<file path="src/rtl/instr_mem_loader.sv">
// instr_mem_loader: boot loader that writes a checksummed byte frame into instruction memory
// Frame format: length N (0 means 256), N instruction bytes, then the 8-bit sum of those bytes.
// Ports:
//   i_clk, i_reset (async, active low), i_start
//   i_in_valid, i_in_data, o_in_ready             byte stream handshake
//   o_mem_we, o_mem_addr, o_mem_wdata             instruction memory write port
//   o_cpu_reset, o_busy, o_done, o_error          core reset and load status
module instr_mem_loader #(
   parameter int DATA_W = 8,
   parameter int ADDR_W = 8
) (
   input  logic              i_clk,
   input  logic              i_reset,
   input  logic              i_start,
   input  logic              i_in_valid,
   input  logic [DATA_W-1:0] i_in_data,
   output logic              o_in_ready,
   output logic              o_mem_we,
   output logic [ADDR_W-1:0] o_mem_addr,
   output logic [DATA_W-1:0] o_mem_wdata,
   output logic              o_cpu_reset,
   output logic              o_busy,
   output logic              o_done,
   output logic              o_error
);
   typedef enum logic [2:0] {S_IDLE, S_LEN, S_DATA, S_CSUM, S_DONE, S_ERR} state_t;
   state_t r_state, w_next;
   logic [ADDR_W:0] r_len, r_addr, w_len;
   logic [DATA_W-1:0] r_sum;
   logic w_acc, w_last;
   assign w_acc  = i_in_valid & o_in_ready;
   // a length byte of zero encodes a full 2^ADDR_W image
   assign w_len  = (i_in_data == '0) ? {1'b1, {ADDR_W{1'b0}}} : (ADDR_W+1)'(i_in_data);
   // the address counter is one bit wider so index 255 is recognised as last without wrapping
   assign w_last = (r_addr + 1'b1) == r_len;
   always_comb begin
      w_next = r_state;
      case (r_state)
         S_IDLE, S_DONE, S_ERR: w_next = i_start ? S_LEN : r_state;
         S_LEN:  w_next = w_acc ? S_DATA : r_state;
         S_DATA: w_next = (w_acc && w_last) ? S_CSUM : r_state;
         S_CSUM: w_next = w_acc ? ((i_in_data == r_sum) ? S_DONE : S_ERR) : r_state;
         default: w_next = S_IDLE;
      endcase
   end
   // outputs are registered from the next state so they line up with the new state
   always_ff @(posedge i_clk or negedge i_reset) begin
      if (!i_reset) begin
         r_state     <= S_IDLE;
         r_len       <= '0;
         r_addr      <= '0;
         r_sum       <= '0;
         o_in_ready  <= 1'b0;
         o_mem_we    <= 1'b0;
         o_mem_addr  <= '0;
         o_mem_wdata <= '0;
         o_cpu_reset <= 1'b1;
         o_busy      <= 1'b0;
         o_done      <= 1'b0;
         o_error     <= 1'b0;
      end else begin
         r_state     <= w_next;
         o_in_ready  <= w_next inside {S_LEN, S_DATA, S_CSUM};
         o_busy      <= w_next inside {S_LEN, S_DATA, S_CSUM};
         o_done      <= w_next == S_DONE;
         o_error     <= w_next == S_ERR;
         o_cpu_reset <= w_next != S_DONE;
         o_mem_we    <= w_acc && r_state == S_DATA;
         if (w_acc && r_state == S_LEN) begin
            r_len  <= w_len;
            r_addr <= '0;
            r_sum  <= '0;
         end
         if (w_acc && r_state == S_DATA) begin
            o_mem_addr  <= r_addr[ADDR_W-1:0];
            o_mem_wdata <= i_in_data;
            r_sum       <= r_sum + i_in_data;
            r_addr      <= r_addr + 1'b1;
         end
      end
   end
endmodule

</file>
<file path="config.mk">
export PLATFORM = ihp-sg13g2
export DESIGN_NAME = instr_mem_loader
export DESIGN_NICKNAME = d
export VERILOG_FILES = /design/src/rtl/instr_mem_loader.sv
export SDC_FILE = /design/constraint.sdc
export NUM_CORES = 1
export LEC_CHECK = 0
export BUFFER_PORTS_ARGS = -buffer_cell sg13g2_buf_2
export CAP_MARGIN = 20
export CORE_UTILIZATION = 45
export DETAILED_ROUTE_END_ITERATION = 8
export REMOVE_ABC_BUFFERS = 1
export SETUP_SLACK_MARGIN = 0.4
export SYNTH_ARGS = -nofsm -noshare
export SYNTH_HDL_FRONTEND = slang
export SYNTH_SLANG_ARGS = --single-unit
</file>
<file path="constraint.sdc">
create_clock -name i_clk -period 2.15 [get_ports i_clk]
set_clock_uncertainty 0.2 [all_clocks]
set_input_delay 0.1075 -clock i_clk [delete_from_list [all_inputs] [get_ports i_clk]]
set_output_delay 0.1075 -clock i_clk [all_outputs]
set_load 0.05 [all_outputs]
</file>
-- Word-level counts from Yosys, hierarchy flattened
Index checks and enable logic that the tools add are counted.
- memories kept: 0
- output and inout port bits: 22
- input port bits: 12
- memory bits (writable): 0
- bits in latches: 0
- word-level logic and storage cells: 46
- bits in read-only memories: 0
- bits in registers: 50
- muxes and demuxes: 11
- divide/modulo/power cells: 0
- reductions and logical operators: 8
- equality and inequality tests: 13
- add/sub/neg operators: 2
- order comparisons: 0
- multipliers: 0
- bitwise operators: 1
- shifts and indexed selects: 0
- operator list (cell ; count):
    2-to-1 mux 9 bit ; 3
    2-to-1 mux 8 bit ; 2
    == test 3 x 2 -> 1 bit (second input constant) ; 4
    == test 3 bit (second input constant) ; 4
    2-to-1 mux 3 bit ; 4
    case mux 3 bit (4 select lines) ; 1
    adder 9 x 1 -> 9 bit (second input constant) ; 1
    == test 9 bit ; 1
    adder 8 bit ; 1
    == test 8 bit ; 1
    zero test 8 bit ; 1
    == test 3 x 1 -> 1 bit (second input constant) ; 2
    logical AND 1 bit ; 3
    zero test 3 bit ; 1
    != test 3 bit (second input constant) ; 1
    nonzero test 3 bit ; 1
    OR reduction 3 bit ; 1
    nonzero test 2 bit ; 1
    AND 1 bit ; 1
    2-to-1 mux 1 bit ; 1

-- Depth between registers and ports, before layout
Gate-level depths: netlist (run 1).
- depth in word-level cells: 7
- gate-level depth with buffers: 10
- gate-level depth less buffers: 8

-- Worst setup path before layout (run 1)
Ideal clock, no wire load.
- path kind: register to register
- start: register o_busy (netlist name)
- end: register o_error
- path slack: 583 ps
- cell stages (with the launch flop): 11
- arrival time: 1250 ps
- period minus slack after synthesis: 1567 ps
- library setup time: 117 ps
- cells stage by stage: dfrbpq_1 -> nand3b_1 -> buf_1 -> nand3b_1 -> buf_2 -> inv_2 -> nand4_1 -> nor4_2 -> a22oi_1 -> inv_2 -> and2_1
- RTL lines (element ; line ; text):
    end signal: assignment ; 60 ; o_error <= 1'b0;
    end signal: assignment ; 66 ; o_error <= w_next == S_ERR;
    end: declaration ; 24 ; output logic o_error

-- Worst setup path after layout (run 1)
- start: input port i_in_data[3]
- end: register r_sum[7]
- word-level cells in the longest chain between the ends: 2
- RTL lines (element ; line ; text):
    start: declaration ; 16 ; input logic [DATA_W-1:0] i_in_data,
    adder 8 bit ; 77 ; r_sum <= r_sum + i_in_data;
    2-to-1 mux 8 bit ; 74 ; if (w_acc && r_state == S_DATA) begin
    end signal: assignment ; 77 ;
    end: declaration ; 29 ; logic [DATA_W-1:0] r_sum;
Every way passes these cells.
A chain may end at the register's enable or synchronous reset.

==> results of run 1 <==
[worst register-to-register path, stage delays in order (launching register included)]
cell	delay (ps)
dfrbpq_2	210
buf_1	110
and2_2	150
and2_1	140
mux2_1	170
mux2_1	120
nor4_2	160
a22oi_1	170
inv_2	50
and2_1	80
[cells in the final DEF (no fill, tap or decap), types with 12 or more instances in the layout]
cell and n:
dfrbpq_1 48, nand2_1 46, o21ai_1 40, buf_2 35, buf_1 31, inv_1 20
mux2_1 18, xnor2_1 12, nand2b_1 12
[final cells by class]
class                           instances  area (um^2)
Clock buffer                            9        130.6
Clock inverter                          6        32.66
Fill cell                             652         5452
Inverter                               16        90.72
Multi-Input combinational cell        231         2435
Sequential cell                        50         2453
Timing Repair Buffer                   78        734.8
[per-layer routing]
| metal | track usage [%] | part of all wire (%) | vias to the layer above |
|---|---|---|---|
| Metal5 | 0 | 0 | - |
| Metal4 | 0 | 2.3 | 0 |
| Metal3 | 9.869 | 43 | 48 |
| Metal2 | 16.32 | 54 | 1060 |
| Metal1 | - | - | 1271 |
[power breakdown]
| part | internal, mW | switching, mW |
|---|---|---|
| clock network | 0.163 | 0.209 |
| logic | 0.454 | 0.666 |
| registers | 1.66 | 0.158 |
| total | 2.28 | 1.03 |
[worst paths after layout]
| path | start | to | cells past startpoint |
|---|---|---|---|
| min in group asynchronous | i_reset | r_len[6] | 2 |
| max in group asynchronous | i_reset | o_mem_wdata[4] | 5 |
| hold / removal | i_in_data[7] | r_len[7] | 4 |
| hold reg to reg | o_mem_addr[1] | o_mem_addr[1] | 2 |
| setup / recovery | i_in_data[3] | r_sum[7] | 10 |
| setup reg to reg | r_addr[1] | o_error | 9 |
[what timing repair did]
action	in CTS	in global routing
endpoints found under the hold margin	24	0
gates resized for setup	0	10
setup buffers	0	8
setup endpoints to repair	0	23
hold buffers	10	0
[state kept, by name (all words and copies together) (netlist names)]
register,count
o_busy,1
o_cpu_reset,1
o_done,1
o_error,1
o_mem_addr,8
o_mem_wdata,8
o_mem_we,1
r_addr,9
r_len,9
r_state,3
r_sum,8
[per-stage QoR]
stage	setup WS, ps	util (%)	std cells
floorplan	-750.7	-	297
global placement	482.7	48.14	357
detailed placement	441.6	48.14	357
CTS	406.9	51.03	382
global route	317.2	51.87	390
finish	410.6	51.87	390
[kinds of logic (layout without fill, tap and decap cells)]
logic type	count (synthesis)	after routing
mux	18	18
flops	50	50
simple gates	119	119
buf+inv	37	109
compound gates	74	74
xor+xnor	20	20
==> results_dict.tcl, run 1 <==
set metrics [dict create \
    clock_latency_ps 240 \
    outcome "completed" \
    crit_buf_inv 3 \
    start_util_pct 45.88 \
    dp_hpwl_um 6739 \
    powerDensity_nw_per_um2 563.1 \
    globalRoute.totalOverflow 0 \
    cts_buffer_depth 2 \
    wl_metal2_um 4960 \
    crit_chain "dlygate4sd3_1, buf_2, buf_2, nand2_1, nand3_1, or3_1, a22oi_1, nand2_1, a221oi_1, a22oi_1" \
    grt_pass1_vias 2335 \
    finalSetupViolations 0 \
    synthCells 318 \
    synth_area_um2 5198 \
    endpoint_kind "flop" \
    vias 2379 \
    clock-sinks 50 \
    rsz0062_at_grt "no" \
    max_freq_ghz 0.5749 \
    synth.distinct_cells 33 \
    antenna_found_initial 0 \
    rrSetupSlack_ps 490 \
    metal3_length_um 3972 \
    nets 398 \
    netlist_top_cells_area "dfrbpq_1 (47%), o21ai_1 (7.0%), nand2_1 (6.4%)" \
    yosys.area_share.simple_pct 20.14 \
    slowest_stage "dlygate4sd3_1" \
    slew_headroom_pct 81.88 \
    clockRootBuffer "buf_4" \
    worstPathMaxFanout 6 \
    io_buffers 33 \
    ys.flop_type "dfrbpq_1" \
    final_area_um2 5877 \
    synthXorXnorAreaFrac_pct 5.585 \
    grt_start_max_net_pins 9 \
    synthTopCellsByCount "dfrbpq_1 (50), nand2_1 (46), o21ai_1 (40), mux2_1 (18), inv_1 (14)" \
    cts_buffers 9 \
    cp.arrival_ps 1650 \
    ant_nets 0 \
    required_ps 2060 \
    num_io_pins 34 \
    cpPeakStageDelay_ps 370 \
    hold_viol 0 \
    placementRows 28 \
    drv_fanout 0 \
    die_w_um 142.5 \
    grt_pass1_wl_um 14690 \
    power_mw 3.309 \
    antenna_cells 0 \
    synth_warnings 1 \
    syn_to_final_growth_pct 13.05 \
    ys_ff_latch 50 \
    detail_route.wirelength_um 9142 \
    drtIter0Drc 179 \
    synth-compound-area-share_pct 14.52 \
    path_class "input port to flop" \
    drc 0 \
    drv_slew 0 \
    fin_tns_setup_ps 0 \
    fin_crit_ps 1739 \
    leakage_nw 368.9 \
    post_drt_wl_per_cell_um 23.44 \
    worst_hold_slack_ps 36.35 \
    avgSynthCellArea_um2 16.35 \
    dpl_cell_area_um2 5454 \
    synth.largest_area_cell "dfrbpq_1" \
    coreArea_um2 11330 \
    routed-wl-metal4_um 209 \
    fin_crit_sh_pct 80.90 \
    netlist.area_leader.share_pct 47.12 \
    synth_seq_area_share_pct 47.12 \
    die_h_um 142.5 \
    htree_levels 3 \
    tightest_slew_ps 454.2 \
    viasPerCell 6.100 \
    ir_drop_uv 4082 \
    cpLargestDelayFamily "buffers and inverters" \
    synthMuxAreaShare_pct 6.283 \
    drt_pass1_iterations 4 \
    clkTransAtPathRegs_ps 50 \
    final_layout_size_suffix_gt1_share_pct 15.13 \
    cts_tree "built" \
    tap_cells 0 \
    startpoint_type "input port" \
    routabilityCongestion 0.4763 \
    grtUsageTotal_pct 6.364 \
    synth_comb_area_leader "simple AND/OR/NAND/NOR gates" \
    dieArea_um2 20300 \
    cap_violations 0 \
    hp-class "input port to flop" \
    synth.most_common_cell "dfrbpq_1" \
]
(Power assumes the default switching activity.)
==> run 2, diff against run 1 <==
--- a/config.mk
+++ b/config.mk
@@ -9,6 +9,7 @@
 export CAP_MARGIN = 20
 export CORE_UTILIZATION = 45
 export DETAILED_ROUTE_END_ITERATION = 8
+export PLACE_DENSITY = 0.68
 export REMOVE_ABC_BUFFERS = 1
 export SETUP_SLACK_MARGIN = 0.4
 export SYNTH_ARGS = -nofsm -noshare
==> constraint.sdc (replaced) <==
create_clock -name i_clk -period 1.6 [get_ports i_clk]
set_clock_uncertainty 0.2 [all_clocks]
set_input_delay 0.08 -clock i_clk [delete_from_list [all_inputs] [get_ports i_clk]]
set_output_delay 0.08 -clock i_clk [all_outputs]
set_load 0.05 [all_outputs]
==> run 2 against run 1 <==
The run now ends with hold timing unresolved. Combinational power is 75% higher. Final cell count is 11% higher. Clock power is 33% higher. Non-clock buffer count is 43 higher. Utilization is 8.6 points higher. Largest cell class is now multi-input gates.
==> results_dict.tcl, run 2 (synthesis results as in run 1) <==
set metrics [dict create \
    final_layout_size_suffix_gt1_share_pct 26.33 \
    viasPerCell 5.986 \
    drc 0 \
    clockRootBuffer "buf_4" \
    hold_buffers 13 \
    start_util_pct 45.88 \
    io_buffers 33 \
    max_freq_ghz 0.6433 \
    dieArea_um2 20300 \
    grtUsageTotal_pct 6.787 \
    r2r-start "r_sum[1]" \
    vias 2592 \
    slowest_stage "a221oi_1" \
    placed_cells 364 \
    hold_viol 1 \
    grt_start_max_net_pins 9 \
    drt_pass1_iterations 4 \
    cts_buffers 9 \
    syn_to_final_growth_pct 31.87 \
    slew_headroom_pct 90.81 \
    cpPeakStageDelay_ps 260 \
    tightest_slew_ps 230.5 \
    num_io_pins 34 \
    fin_crit_ps 1555 \
    cts_tree "built" \
    die_w_um 142.5 \
    worst_hold_slack_ps -10.38 \
    path_class "flop to flop" \
    antenna_cells 0 \
    htree_levels 3 \
    finalSetupViolations 0 \
    die_h_um 142.5 \
    fin_crit_sh_pct 97.16 \
    crit_chain "nand3_1, a221oi_1, buf_1, nor3_2, buf_1, xnor2_1, o21ai_1, nand2_1, o21ai_1" \
    cpLargestDelayFamily "compound AO/OA/AOI/OAI gates" \
    cp.arrival_ps 1470 \
    ir_drop_uv 13750 \
    clkTransAtPathRegs_ps 50 \
    detail_route.wirelength_um 10070 \
    r2r-end "r_sum[4]" \
    rsz0062_at_grt "yes" \
    dp_hpwl_um 6733 \
    power_mw 4.897 \
    drtIter0Drc 159 \
    instances_no_fill 433 \
    rrSetupSlack_ps 50 \
    ant_nets 0 \
    leakage_nw 332.2 \
    required_ps 1510 \
    worst_hold_path.num_cells 5 \
    crit_buf_inv 2 \
    placementRows 28 \
    post_drt_wl_per_cell_um 23.25 \
    top_regs "r_addr x9, r_len x9" \
    grt_pass1_wl_um 15560 \
    outcome "complete, but fails checks" \
    final_cell_mix "buf_2 (43), buf_1 (43), dfrbpq_1 (42)" \
    violations "hold timing" \
    antenna_found_initial 0 \
    coreArea_um2 11330 \
    drv_slew 0 \
    grt_pass1_vias 2544 \
    cts_buffer_depth 2 \
    clock-sinks 50 \
    globalRoute.totalOverflow 0 \
    hp-class "input port to flop" \
    drv_fanout 0 \
    powerDensity_nw_per_um2 714.4 \
    nets 441 \
    routabilityCongestion 0.4731 \
    clock_latency_ps 240 \
    startpoint_type "flop" \
    hold_path_end "r_sum[1]" \
    hold_start "i_in_data[0]" \
    reg2reg_depth 9 \
    endpoint_kind "flop" \
    worstPathMaxFanout 4 \
    cap_violations 0 \
    tap_cells 0 \
]
==> run 2: worst reg2reg max path, stage delays in order (launching register included) <==
cell,delay [ps]
dfrbpq_2,200
nand3_1,150
a221oi_1,260
buf_1,130
nor3_2,60
buf_1,80
xnor2_1,110
o21ai_1,120
nand2_1,80
o21ai_1,40
==> run 2: through the flow <==
stage | setup slack (ps) | utilization, % | TNS [ps] | instance area (um^2)
2_1_floorplan | -1301 | - | -37450 | 4959
3_3_place_gp | 69.88 | 48.67 | 0 | 5514
3_5_place_dp | 45.23 | 48.67 | 0 | 5514
4_1_cts | 133.1 | 56.23 | 0 | 6370
6_report | 45.46 | 60.51 | 0 | 6855
5_1_grt | -43.75 | 60.51 | -99.75 | 6855
==> run 2: power by group <==
group | internal (mW) | switching, mW | total [mW]
Sequential | 2.24 | 0.203 | 2.44
Clock | 0.219 | 0.276 | 0.495
Combinational | 0.951 | 1.01 | 1.96
==> run 2: layer usage <==
| metal | part of all wire (%) | GRT usage [%] | wire [um] |
|---|---|---|---|
| Metal4 | 1.9 | 0.02305 | 193 |
| Metal3 | 43 | 10.86 | 4282 |
| Metal5 | 0.060 | 0 | 6 |
| Metal2 | 55 | 16.94 | 5584 |
==> run 2: timing repair <==
item                                   CTS  global route
gates resized for setup                 51            44
pin swaps                               35            22
setup buffers                           27            14
setup endpoints to repair               48            47
endpoints found under the hold margin   28             1
==> run 2: area by class of cell <==
class	instances	area, um^2
multi-input combinational	231	2524
timing repair buffer	121	1611
fill	583	4474
inverter	16	92.53
sequential	50	2464
clock buffer	9	130.6
clock inverter	6	32.66
==> run 2: worst max-delay path by stage <==
stage | slack [ps] | depth (start not counted) | startpoint | end
finish | 50 | 9 | r_sum[1] | r_sum[4]
global route | -40 | 9 | r_sum[1] | r_sum[4]
CTS | 130 | 7 | r_sum[0] | r_sum[6]
detailed placement | 50 | 7 | r_sum[0] | r_sum[6]
global placement | 70 | 7 | r_sum[0] | r_sum[7]
floorplan | -1300 | 8 | o_busy | o_error
==> run 3, diff against run 2 <==
--- a/config.mk
+++ b/config.mk
@@ -5,11 +5,11 @@
 export SDC_FILE = /design/constraint.sdc
 export NUM_CORES = 1
 export LEC_CHECK = 0
-export BUFFER_PORTS_ARGS = -buffer_cell sg13g2_buf_2
+export BUFFER_PORTS_ARGS = -buffer_cell sg13g2_buf_4
 export CAP_MARGIN = 20
-export CORE_UTILIZATION = 45
+export CORE_UTILIZATION = 53
 export DETAILED_ROUTE_END_ITERATION = 8
-export PLACE_DENSITY = 0.68
+export PLACE_DENSITY = 0.78
 export REMOVE_ABC_BUFFERS = 1
 export SETUP_SLACK_MARGIN = 0.4
 export SYNTH_ARGS = -nofsm -noshare
==> run 3 against run 2 <==
The run now ends clean. Largest cell class unchanged. Critical path depth is 1 lower. Routed wire length is 15% higher. Design area is 4.5% higher. Setup slack worse by 17 ps. Utilization is 17 points higher. Non-clock buffer count is 9 higher. First-iteration DRC count is 91% higher. Clock power is 1% higher. Final cell count is 2.1% higher.
==> results_dict.tcl, run 3 (synthesis results as in run 1) <==
set metrics [dict create \
    cts_buffer_depth 2 \
    antenna_cells 0 \
    worstPathMaxFanout 4 \
    final_util_pct 77.05 \
    final_layout_size_suffix_gt1_share_pct 27.15 \
    syn_to_final_growth_pct 37.84 \
    slowest_stage "and4_2" \
    globalRoute.totalOverflow 0 \
    drtIter0Drc 303 \
    clock-sinks 50 \
    antenna_found_initial 0 \
    io_buffers 33 \
    drv_slew 0 \
    grt_start_max_net_pins 9 \
    post_drt_wl_per_cell_um 26.30 \
    vias 2838 \
    rsz0062_at_grt "yes" \
    metal3_length_um 4338 \
    placementRows 25 \
    post-place-ws_ps 57.04 \
    required_ps 1520 \
    cp.arrival_ps 1490 \
    wl_metal2_um 6241 \
    drc 0 \
    cts_tree "built" \
    htree_levels 3 \
    start_util_pct 55.90 \
    hp-class "input port to flop" \
    crit_buf_inv 2 \
    grtUsageTotal_pct 8.081 \
    outcome "completed" \
    hold_viol 0 \
    seqCellArea_um2 2468 \
    die_w_um 134.0 \
    grt_pass1_vias 2558 \
    ant_nets 0 \
    ir_drop_uv 6010 \
    coreArea_um2 9299 \
    clkTransAtPathRegs_ps 50 \
    top_regs "r_addr x9, r_len x9" \
    clockRootBuffer "buf_4" \
    crit_chain "and4_2, buf_1, and2_1, xnor2_1, nor4_2, a22oi_1, inv_2, and2_1" \
    fin_crit_ps 1572 \
    grt_pass1_wl_um 16380 \
    endpoint_kind "flop" \
    dieArea_um2 17970 \
    cap_violations 0 \
    max_freq_ghz 0.6361 \
    startpoint_type "flop" \
    multi_input_area_um2 2542 \
    leakage_nw 200.5 \
    die_h_um 134.0 \
    detail_route.wirelength_um 11620 \
    drt_pass1_iterations 4 \
    worst_slack_ps 27.99 \
    num_io_pins 34 \
    mostFrequentLayoutCell "buf_1" \
    power_mw 5.035 \
    viasPerCell 6.421 \
    powerDensity_nw_per_um2 702.7 \
    tap_cells 0 \
    routabilityCongestion 0.4745 \
    drv_fanout 0 \
    nets 450 \
    clock_latency_ps 230 \
    fin_crit_sh_pct 98.25 \
    cts_buffers 9 \
    cpPeakStageDelay_ps 220 \
    path_class "flop to flop" \
    finalSetupViolations 0 \
    slew_headroom_pct 90.81 \
    cp_common_cell "and2_1" \
    fillers 362 \
    worst_hold_slack_ps 9.246 \
    fin_tns_setup_ps 0 \
    dp_hpwl_um 6740 \
    routed-wl-metal4_um 1043 \
    cpLargestDelayFamily "simple AND/OR/NAND/NOR gates" \
    final_cell_mix "buf_1 (49), buf_4 (43), o21ai_1 (40), dfrbpq_1 (40), nand2_1 (35)" \
    tightest_slew_ps 230.5 \
]
run 3: cell count changes in the layout (fill, tap and decap cells not counted), moves of 2 or more:
cell,change
buf_4,+32
buf_2,-31
buf_1,+6
nor3_1,-3
nor3_2,+3
dfrbpq_1,-2
dfrbpq_2,+2
run 3: repair_timing:
item,4_1_cts,5_1_grt
pin swaps,17,22
setup endpoints to repair,45,47
resized for setup,53,55
setup buffers,32,17
hold buffers,14,0
endpoints found under the hold margin,28,0
run 3: worst reg2reg max path: cells and delay by family (launching register included):
family,cells,stage delay (ps)
and+or+nand+nor,4,640
DFF,1,200
AOI/OAI and AO/OA,1,160
xor gates and xnor gates,1,110
buffers and inverters,2,170
run 3: area by class of cell:
cell class / instances / share of cell area, %
sequential: 50 / 34.44
inverter: 16 / 1.291
timing repair buffer: 130 / 26.51
multi-input combinational: 231 / 35.48
clock inverter: 6 / 0.4558
clock buffer: 9 / 1.823
run 3: path summary, 6_finish.rpt:
check / cells past startpoint / endpoint / slack [ps] / startpoint
worst max-delay path: 8 / o_error / 30 / r_addr[2]
worst min-delay path: 5 / r_sum[1] / 9 / i_in_data[0]
worst max register to register: 8 / o_error / 30 / r_addr[2]
worst min register to register: 2 / o_mem_addr[1] / 90 / o_mem_addr[1]
max in group asynchronous: 4 / o_mem_addr[1] / 490 / i_reset
min in group asynchronous: 2 / r_len[3] / 230 / i_reset
run 3: per-stage QoR:
stage          area (um^2)  cells
3_3_place_gp          5686    364
4_1_cts               6590    425
3_5_place_dp          5686    364
5_1_grt               7165    442
6_report              7165    442
2_1_floorplan         4959    297
run 3: per-layer routing:
layer   global-route usage (%)  part of all wire (%)
Metal2                   22.14                    54
Metal3                   11.47                    37
Metal5                       0                     0
Metal4                       0                   9.0
run 3: power by group:
group / internal [mW] / switching [mW]
Clock: 0.219 / 0.282
Combinational: 0.999 / 1.06
Sequential: 2.24 / 0.235
